--- config.mk ---
export PLATFORM = asap7
export DESIGN_NAME = serial_subtractor
export DESIGN_NICKNAME = d
export VERILOG_FILES = /design/src/rtl/alu_pkg.sv /design/src/rtl/serial_subtractor_full_subtractor.sv /design/src/rtl/serial_subtractor.sv
export SDC_FILE = /design/constraint.sdc
export NUM_CORES = 1
export LEC_CHECK = 0
export BUFFER_PORTS_ARGS = -buffer_cell BUFx2_ASAP7_75t_R
export CAP_MARGIN = 40
export CORE_AREA = 1 1 9.4 9.6
export CORNER = BC
export DETAILED_ROUTE_END_ITERATION = 10
export DIE_AREA = 0 0 10.4 10.6
export PLACE_DENSITY = 0.62
export SETUP_SLACK_MARGIN = 15.0
export SYNTH_ARGS = -nofsm -noshare
export SYNTH_HDL_FRONTEND = slang
export SYNTH_HIERARCHICAL = 1
export SYNTH_MINIMUM_KEEP_SIZE = 0
export SYNTH_SLANG_ARGS = --single-unit
--- constraint.sdc ---
# times in ps, capacitances in fF
create_clock -name clk -period 330 [get_ports clk]
set_input_delay 16.5 -clock clk [delete_from_list [all_inputs] [get_ports clk]]
set_output_delay 16.5 -clock clk [all_outputs]
set_load 1 [all_outputs]
--- src/rtl/alu_pkg.sv ---
// alu_pkg: types and constants shared by the ALU datapath blocks
//   state_t       - serial-unit sequencing states (IDLE, RUN, DONE)
//   DEFAULT_WIDTH - default operand width
package alu_pkg;

    typedef enum logic [1:0] {IDLE, RUN, DONE} state_t;

    localparam int DEFAULT_WIDTH = 8;

endpackage

--- src/rtl/serial_subtractor_full_subtractor.sv ---
// full_subtractor: 1-bit full-subtractor cell, d = a - b - bin
//   a, b  - operand bits
//   bin   - borrow in
//   d     - difference bit
//   bout  - borrow out
module full_subtractor (
    input  logic a,
    input  logic b,
    input  logic bin,
    output logic d,
    output logic bout
);

    assign d    = a ^ b ^ bin;
    assign bout = (~a & b) | (~(a ^ b) & bin);

endmodule

--- src/rtl/serial_subtractor.sv ---
// serial_subtractor: bit-serial K-bit subtractor, diff = a - b, LSB first
//   clk, rst_n - rising-edge clock, asynchronous active-low reset
//   start      - request, accepted whenever not busy (including the done cycle)
//   a, b       - minuend / subtrahend, captured on the accepting edge
//   busy       - high while bits are being processed
//   done       - one-cycle pulse when diff/borrow/ovf are updated
//   diff       - a - b modulo 2^K
//   borrow     - unsigned underflow (a < b)
//   ovf        - two's-complement overflow
module serial_subtractor
    import alu_pkg::*;
#(
    parameter  int K     = DEFAULT_WIDTH,
    localparam int CNT_W = $clog2(K) + 1
) (
    input  logic         clk,
    input  logic         rst_n,
    input  logic         start,
    input  logic [K-1:0] a,
    input  logic [K-1:0] b,
    output logic         busy,
    output logic         done,
    output logic [K-1:0] diff,
    output logic         borrow,
    output logic         ovf
);

    state_t             state, next;
    logic [K-1:0]       a_sh, b_sh, diff_sh;
    logic               bflop;
    logic [CNT_W-1:0]   cnt;
    logic               d, bout, last, accept;

    full_subtractor u_fs (
        .a    (a_sh[0]),
        .b    (b_sh[0]),
        .bin  (bflop),
        .d    (d),
        .bout (bout)
    );

    assign last   = (state == RUN) && (cnt == CNT_W'(K - 1));
    assign accept = start && (state != RUN);
    assign busy   = (state == RUN);
    assign done   = (state == DONE);

    always_ff @(posedge clk or negedge rst_n)
        if (!rst_n) state <= IDLE;
        else        state <= next;

    // IDLE and DONE behave identically: start loads, otherwise rest in IDLE
    always_comb begin
        next = state;
        if (state == RUN) next = last ? DONE : RUN;
        else              next = start ? RUN : IDLE;
    end

    always_ff @(posedge clk or negedge rst_n) begin
        if (!rst_n) begin
            a_sh    <= '0;
            b_sh    <= '0;
            diff_sh <= '0;
            bflop   <= 1'b0;
            cnt     <= '0;
            diff    <= '0;
            borrow  <= 1'b0;
            ovf     <= 1'b0;
        end else if (accept) begin
            a_sh  <= a;
            b_sh  <= b;
            bflop <= 1'b0;
            cnt   <= '0;
        end else if (state == RUN) begin
            a_sh    <= a_sh >> 1;
            b_sh    <= b_sh >> 1;
            diff_sh <= {d, diff_sh[K-1:1]};
            bflop   <= bout;
            cnt     <= cnt + CNT_W'(1);
            if (last) begin
                diff   <= {d, diff_sh[K-1:1]};
                borrow <= bout;
                // on the last bit a_sh[0]/b_sh[0] are the captured operand MSBs
                ovf    <= (a_sh[0] ^ b_sh[0]) & (d ^ a_sh[0]);
            end
        end
    end

endmodule

==> results.cfg, run 1 <==
[run_status]
status = finished clean

[synthesis]
postSynthCellCount = 176
netlist.area_leader.share = 0.541
netlist.top_cell.by_area = DFFASRHQNx1_ASAP7_75t_R
syn_area_um2 = 28.0
seq_area_frac_synth = 0.541
synth.distinct_cells = 24
synth_async_sr_flop_share = 1.00
synthFlopType = DFFASRHQNx1_ASAP7_75t_R
synth_warnings = 33
postSynthAreaPerCell_um2 = 0.159
yosys_register_bits = 40
synth.area.top_cells = DFFASRHQNx1_ASAP7_75t_R, AOI21x1_ASAP7_75t_R, NAND2x1_ASAP7_75t_R, OA211x2_ASAP7_75t_R, OA21x2_ASAP7_75t_R

[critical_path]
cp-start-kind = register
critical_path_endpoint_category = primary output
reg2reg_depth = 4
cpLargestDelayFamily = buffers and inverters
worst_path_max_fanout = 27
worstPathCellList = NAND2x2, INVx1, BUFx2
critical-path-slowest-cell = INVx1_ASAP7_75t_R
cp.buffers_inverters = 2
crit_type = register to primary output
crit_required_ps = 314
regToRegSetupSlack_ps = 72
arrival_ps = 280
cpPeakStageDelay_ps = 78
critical_path.reg2reg.startpoint = state[1]
worstReg2RegEnd = cnt[3]

[floorplan]
die_width_um = 10.4
ports = 31
die_h_um = 10.6
floorplan.rows = 31
core_area_um2 = 70.1
floorplan.initialDensity = 0.400
fp.dieArea_um2 = 110

[sta]
worst_slew_pin_slew_ps = 145
hold_slack_ps = 1.87
hold_violations = 0
finalSetupViolations = 0
final_max_slew_viol_count = 0
grt_setup_unrepaired = false
timing.final.crit_share = 0.897
maxClockFrequency_mhz = 3380
finalCriticalPeriod_ps = 296
slew_headroom = 0.547
fin_setup_tns_ps = 0
post_route_skew_ps = 3.81

[clock_network]
cts_buffers = 5
cts-root-buf = BUFx2_ASAP7_75t_R
htree_levels = 2
clock-sinks = 40
tritoncts = done
postCtsSetupBuffers = 0
clkTransAtPathRegs_ps = 28
clock_latency_ps = 40
cts_max_path_buffers = 2

[pwr]
power.ir.vdd_worst_uv = 4350
leakagePower_nw = 15.3
p_total_mw = 0.929
pwr_density_cell_mw_per_mm2 = 27300

[grt]
gr-usage-m2 = 0.111
globalRouteOverflowTotal = 0
global_route.peak_usage_layer = M2
grt_first_pass_wirelength_um = 746
groute.layer.m4.usage = 0.0196
grt_util_m3 = 0.103
grt_pass1_vias = 1681
grt_max_degree = 41
grt_use_total = 0.0521

[layout]
drive_above_1_share = 0.343
final_std_cell_area_no_fill_um2 = 34.1
area_growth_syn_to_layout_pct = 21.5
diodes = 0
finalNetCount = 270

[hold_path]
worstHoldPathCells = 4
hold_wc_startpoint = a[1]
worst_hold_path_type = input port to register
hold_path_end = a_sh[1]

[placed_design]
globalplace.congestion = 0.512
placement.cell_area_um2 = 32.5
hpwlAfterDp_um = 301
number_of_buffers_inserted_by_port_buffering = 30

[run]
max_cap_check_violation_count = 0

[route]
drt.antenna.violating_nets = 0
average_detailed_routed_wire_length_per_instance_um = 1.39
wl_um = 434
post_drt_via_cell_ratio = 5.64
detail_route.iter0.violations = 49
drc_errors = 0
vias = 1765
dr.pass1.iters = 3
-- repair_timing --
action | CTS | global route
endpoints found under the hold margin | 10 | 3
hold buffers | 5 | 3
gates resized for setup | 0 | 0
-- through the flow --
stage | utilization | worst slack [ps] | instances
global route | 0.486 | 27.4 | 313
CTS | 0.483 | 39.4 | 310
floorplan | - | 134 | 215
finish | 0.486 | 34.0 | 313
global placement | 0.465 | 85.7 | 297
detailed placement | 0.465 | 82.9 | 297
-- cells in the final DEF, fill, tap and decap left out, types with 2 or more instances in the layout --
cell,Yosys,routed
BUFx2_ASAP7_75t_R,6,43
DFFASRHQNx1_ASAP7_75t_R,40,40
TIEHIx1_ASAP7_75t_R,1,40
NAND2x1_ASAP7_75t_R,24,24
AOI21x1_ASAP7_75t_R,21,21
INVx1_ASAP7_75t_R,19,19
OA211x2_ASAP7_75t_R,17,17
OA21x2_ASAP7_75t_R,9,9
AND3x1_ASAP7_75t_R,8,8
AO21x1_ASAP7_75t_R,5,5
AND2x2_ASAP7_75t_R,4,4
INVx3_ASAP7_75t_R,3,3
OR3x1_ASAP7_75t_R,3,3
NOR2x1_ASAP7_75t_R,3,3
AO21x2_ASAP7_75t_R,3,3
BUFx12_ASAP7_75t_R,0,2
-- worst min-delay path, stage by stage --
cell and delay [ps]:
BUFx2_ASAP7_75t_R 11, NAND2x1_ASAP7_75t_R 6, OA211x2_ASAP7_75t_R 17, AOI21x1_ASAP7_75t_R 5
-- state kept, by name (all words and copies together) (netlist names) --
signal and count:
diff 8, bflop 1, a_sh 8, ovf 1
borrow 1, b_sh 8, diff_sh 7, cnt 4
state 2
-- worst max path at each step --
stage,from,to,slack [ps],cells past startpoint
2_1_floorplan,a_sh[0],ovf,134,6
3_3_place_gp,state[1],cnt[3],86,4
3_5_place_dp,state[1],cnt[3],83,4
4_1_cts,state[1],busy,39,3
5_1_grt,state[1],busy,27,3
6_report,state[1],busy,34,3
-- per-layer routing --
| metal | part of all wire | wire [µm] | vias to the layer above |
|---|---|---|---|
| M4 | 0.051 | 22 | 26 |
| M1 | - | - | 684 |
| M3 | 0.49 | 214 | 64 |
| M6 | 0 | 0 | 0 |
| M5 | 0.051 | 22 | 0 |
| M7 | 0 | 0 | - |
| M2 | 0.40 | 175 | 991 |
-- layout make-up --
class / count / area, µm²
clock buffers: 7 / 0.831
clock inverters: 1 / 0.102
fillers: 413 / 36.0
inverters: 23 / 1.14
multi-input cells: 102 / 10.5
flip-flops and latches: 40 / 15.2
well taps: 62 / 1.81
tie cells: 40 / 1.75
repair buffers: 38 / 2.77
-- where the power goes --
part	switching, mW	total [mW]	internal [mW]
clock network	0.0637	0.128	0.0643
registers	0.0725	0.390	0.318
logic	0.205	0.411	0.206
-- cells by family (layout without fill, tap and decap cells) --
logic type,Yosys count,after routing,synth area share
buffers and inverters,33,69,0.0832
AND/OR/NAND/NOR,44,44,0.140
adder cells (fa/ha/maj),1,1,0.00728
AO/OA/AOI/OAI,56,56,0.222
flip-flops,40,40,0.541
XOR/XNOR,1,1,0.00572
other,1,40,0.00156
-- synthesized netlist by cell type (2+ instances only) --
master and count:
AO21x1_ASAP7_75t_R 5, BUFx12f_ASAP7_75t_R 2, AND3x1_ASAP7_75t_R 8, OA21x2_ASAP7_75t_R 9, NOR2x1_ASAP7_75t_R 3, INVx3_ASAP7_75t_R 3
DFFASRHQNx1_ASAP7_75t_R 40, AO21x2_ASAP7_75t_R 3, NAND2x1_ASAP7_75t_R 24, OA211x2_ASAP7_75t_R 17, AND2x2_ASAP7_75t_R 4, INVx1_ASAP7_75t_R 19
AOI21x1_ASAP7_75t_R 21, OR3x1_ASAP7_75t_R 3, BUFx2_ASAP7_75t_R 6
Note: power is estimated with default switching activity, not from simulation.
==> inputs of run 2 (changes only) <==
CTS_CLUSTER_SIZE = 28   (was not set)
PLACE_DENSITY = not set   (was 0.62)
PLACE_DENSITY_LB_ADDON = 0.25   (was not set)
==> run 2 against run 1 <==
Non-clock buffer count fell by 1. Critical path depth did not move. Final cell count fell by 0.32%. Clock skew fell by 0.25 ps. First-iteration DRC count did not move. Global-route usage barely moved. Clock-buffer cell count did not move. Via count rose by 1.2%. Critical endpoint unchanged. Largest power group unchanged.
==> results.cfg, run 2 (synthesis results as in run 1) <==
[run_status]
status = finished clean

[pwr]
pwr_density_cell_mw_per_mm2 = 26800
leakagePower_nw = 15.0
power.ir.vdd_worst_uv = 4380

[clock_network]
clock-sinks = 40
cts-root-buf = BUFx2_ASAP7_75t_R
cts_resized = 0
clock_latency_ps = 39
tritoncts = done
clkTransAtPathRegs_ps = 27
htree_levels = 2
cts_max_path_buffers = 2
cts_buffers = 5
postCtsSetupBuffers = 0

[grt]
grt_max_degree = 41
grt_first_pass_wirelength_um = 745
grt_pass1_vias = 1714
globalRouteOverflowTotal = 0
grt_use_total = 0.0518

[placed_design]
hpwlAfterDp_um = 293
setup_slack_after_placement_ps = 82.5
number_of_buffers_inserted_by_port_buffering = 30
placement.cell_area_um2 = 32.5
globalplace.congestion = 0.510

[floorplan]
core_area_um2 = 70.1
die_h_um = 10.6
die_width_um = 10.4
floorplan.initialDensity = 0.400
ports = 31
floorplan.rows = 31
fp.dieArea_um2 = 110

[sta]
layout_setup_ws_ps = 39.7
slew_headroom = 0.539
maxClockFrequency_mhz = 3440
worst_slew_pin_slew_ps = 147
final_max_slew_viol_count = 0
timing.final.crit_share = 0.880
fin_setup_tns_ps = 0
finalSetupViolations = 0
post_route_skew_ps = 3.56
finalCriticalPeriod_ps = 290
grt_setup_unrepaired = false
hold_violations = 0

[layout]
area_growth_syn_to_layout_pct = 20.5
finalNetCount = 269
commonest_non_fill_non_tap_cell_in_the_layout = BUFx2_ASAP7_75t_R
layout.cells.most_common_list = BUFx2_ASAP7_75t_R, DFFASRHQNx1_ASAP7_75t_R, TIEHIx1_ASAP7_75t_R
reg.largest.list = a_sh: 8 flops, b_sh: 8 flops, diff: 8 flops
diodes = 0
final_std_cell_area_no_fill_um2 = 33.8
drive_above_1_share = 0.340

[route]
average_detailed_routed_wire_length_per_instance_um = 1.40
vias = 1787
drt.antenna.violating_nets = 0
detail_route.iter0.violations = 49
dr.pass1.iters = 3
drc_errors = 0
post_drt_via_cell_ratio = 5.73
wl_um = 438

[critical_path]
crit_type = register to primary output
cp-start-kind = register
worst_path_max_fanout = 27
arrival_ps = 274
crit_required_ps = 314
critical_path_endpoint_category = primary output

[run]
max_cap_check_violation_count = 0

[hold_path]
worst_hold_path_type = input port to register
==> run 2: cell type report <==
class	instances	area, µm²
Clock buffer	7	0.671
Sequential cell	40	15.2
Timing Repair Buffer	37	2.70
Clock inverter	1	0.0729
Inverter	23	1.14
Fill cell	392	36.3
Tie cell	40	1.75
Multi-Input combinational cell	102	10.5
Tap cell	62	1.81
==> run 2: what timing repair did <==
item                       in CTS  in global routing
setup endpoints to repair       0                  0
hold buffers                    4                  3
hold endpoints to repair        5                  3
==> run 2: worst max-delay path, stage by stage (launching register included) <==
cell,delay [ps]
DFFASRHQNx1_ASAP7_75t_R,67
NAND2x2_ASAP7_75t_R,49
INVx1_ASAP7_75t_R,75
BUFx2_ASAP7_75t_R,34
==> run 2: metal layers <==
metal	wire [µm]	part of all wire	GRT usage	vias to the layer above
M7	0	0	0	-
M4	26	0.059	0.0181	26
M1	-	-	-	682
M6	0	0	0	0
M5	23	0.053	0.0216	0
M3	219	0.50	0.102	75
M2	169	0.39	0.112	1004
==> run 2: where the power goes <==
| group | total [mW] | switching [mW] | internal [mW] |
|---|---|---|---|
| logic | 0.411 | 0.205 | 0.206 |
| registers | 0.389 | 0.0718 | 0.318 |
| clock network | 0.106 | 0.0597 | 0.0465 |
| total | 0.906 | 0.337 | 0.570 |
==> run 2: worst paths after layout <==
check | slack (ps) | end | from | cells after the start
max | 40 | busy | state[1] | 3
min | 1 | a_sh[1] | a[1] | 4
max reg2reg | 82 | cnt[3] | state[1] | 4
min reg2reg | 37 | b_sh[4] | b_sh[5] | 1
max in group asynchronous | 291 | diff[7] | rst_n | 2
min in group asynchronous | 4 | a_sh[3] | rst_n | 2
==> run 2: stage by stage <==
stage	util	std cells	hold slack, ps	total power [mW]
2_1_floorplan	-	215	-0.403	0.760
3_3_place_gp	0.465	297	37.7	0.805
3_5_place_dp	0.465	297	38.0	0.808
4_1_cts	0.479	309	0.215	0.913
5_1_grt	0.482	312	0.276	0.944
6_report	0.482	312	1.27	0.906
==> inputs of run 3 (changes only) <==
CORE_AREA = 2.5 2.5 10.9 11.1   (was 1 1 9.4 9.6)
DIE_AREA = 0 0 13.4 13.6   (was 0 0 10.4 10.6)
RECOVER_POWER = 50   (was not set)
==> run 3 against run 2 <==
Die area grew 65%. Flip-flop and latch count stayed put. Register-to-register slack better by 29 ps. Non-clock buffer count shrank 2. Largest power group unchanged. Hold slack gained 1.7 ps. Power hardly changed. Combinational power up 1%. Fmax grew 30%. Global-route usage shrank 1.9 points. Via count shrank 4.0%. Routed wire length is 8.7% higher.
==> results.cfg, run 3 (synthesis results as in run 1) <==
[floorplan]
fp.dieArea_um2 = 182
die_width_um = 13.4
die_h_um = 13.6
ports = 31
floorplan.initialDensity = 0.403
floorplan.rows = 31
core_area_um2 = 69.6

[sta]
fin_setup_tns_ps = 0
finalSetupViolations = 0
hold_violations = 0
layout_setup_ws_ps = 106
worst_slew_pin_slew_ps = 128
post_route_skew_ps = 2.99
finalCriticalPeriod_ps = 224
maxClockFrequency_mhz = 4460
hold_slack_ps = 2.94
slew_headroom = 0.599
grt_setup_unrepaired = false
final_max_slew_viol_count = 0
timing.final.crit_share = 0.679

[pwr]
leakagePower_nw = 15.0
comb_power_share = 0.460
power.switching_fraction = 0.369
cellInternalPower_mw = 0.572
pwr_density_cell_mw_per_mm2 = 27000
power.ir.vdd_worst_uv = 4320
power.switching_mw = 0.335
p_total_mw = 0.907
clock_power_share = 0.110
sequential_cell_fraction_of_total_power = 0.430

[clock_network]
cts-root-buf = BUFx2_ASAP7_75t_R
clkTransAtPathRegs_ps = 25
cts.hold.buffers_added = 2
clock_latency_ps = 38
cts_resized = 0
clock-sinks = 40
cts_buffers = 5
cts_max_path_buffers = 2
htree_levels = 2
tritoncts = done
postCtsSetupBuffers = 0

[grt]
grt_first_pass_wirelength_um = 789
groute.layer.m4.usage = 0.00806
global_route.peak_usage_layer = M2
grt_pass1_vias = 1608
grt_use_total = 0.0331
grt_max_degree = 41
globalRouteOverflowTotal = 0
gr-usage-m2 = 0.0738
grt_util_m3 = 0.0607

[placed_design]
globalplace.congestion = 0.507
placement.cell_area_um2 = 32.7
hpwlAfterDp_um = 347
number_of_buffers_inserted_by_port_buffering = 30
setup_slack_after_placement_ps = 113

[run]
max_cap_check_violation_count = 0

[hold_path]
hold_path_end = a_sh[3]
worst_hold_path_type = input port to register
worstHoldPathCells = 4
hold_wc_startpoint = a[3]

[route]
wl_um = 476
vias = 1715
post_drt_via_cell_ratio = 5.55
dr.pass1.iters = 3
average_detailed_routed_wire_length_per_instance_um = 1.54
drc_errors = 0
detail_route.iter0.violations = 33
drt.antenna.violating_nets = 0

[critical_path]
worstPathCellList = NAND2x2, INVx1, BUFx2
critical_path_endpoint_category = primary output
reg2reg_depth = 6
critical_path.reg2reg.startpoint = state[1]
crit_path_start = state[1]
regToRegSetupSlack_ps = 111
arrival_ps = 208
crit_type = register to primary output
cpPeakStageDelay_ps = 67
worst_path_max_fanout = 17
worstReg2RegEnd = ovf
critical-path-slowest-cell = DFFASRHQNx1_ASAP7_75t_R
crit_required_ps = 314
cp-start-kind = register

[layout]
finalNetCount = 267
reg.largest.list = a_sh: 8 flops, b_sh: 8 flops, diff: 8 flops
area_growth_syn_to_layout_pct = 19.9
drive_above_1_share = 0.332
diodes = 0
final_std_cell_area_no_fill_um2 = 33.6
layout.cells.most_common_list = DFFASRHQNx1_ASAP7_75t_R, TIEHIx1_ASAP7_75t_R, BUFx2_ASAP7_75t_R

[run_status]
status = finished clean
[run 3: area by class of cell]
cell class                 count  area [µm²]
multi-input combinational    102        10.5
fill                         404        36.0
tie                           40        1.75
sequential                    40        15.2
inverter                      23        1.14
timing repair buffer          35        2.58
tap                           62        1.81
clock buffer                   7       0.671
[run 3: metal layers]
layer  part of all wire  wire (µm)
M5                0.071         34
M6                    0          0
M7                    0          0
M4                0.048         23
M2                 0.40        189
M3                 0.48        229
[run 3: worst max-delay path, delay by kind of cell (launching register included)]
kind	cells	cell delay (ps)
buf+inv	2	78
flops	1	67
simple gates	1	18
[run 3: how the worst max path moves through the flow]
stage / endpoint / slack, ps / cells after the start
3_5_place_dp: ovf / 113 / 6
6_report: busy / 106 / 3
3_3_place_gp: ovf / 116 / 6
5_1_grt: busy / 94 / 3
4_1_cts: busy / 104 / 3
2_1_floorplan: ovf / 134 / 6
[run 3: stage by stage]
| stage | instances | util |
|---|---|---|
| 3_3_place_gp | 299 | 0.470 |
| 6_report | 309 | 0.483 |
| 4_1_cts | 308 | 0.482 |
| 3_5_place_dp | 299 | 0.470 |
| 2_1_floorplan | 215 | - |
| 5_1_grt | 309 | 0.483 |
[run 3: power by group through the flow]
stage                     registers, mW  clock network [mW]  logic, mW
after floorplan                   0.385                   0      0.375
after global placement            0.396                   0      0.418
after detailed placement          0.397                   0      0.422
after CTS                         0.390               0.103      0.423
after global routing              0.396               0.108      0.444
final                             0.389              0.0999      0.417
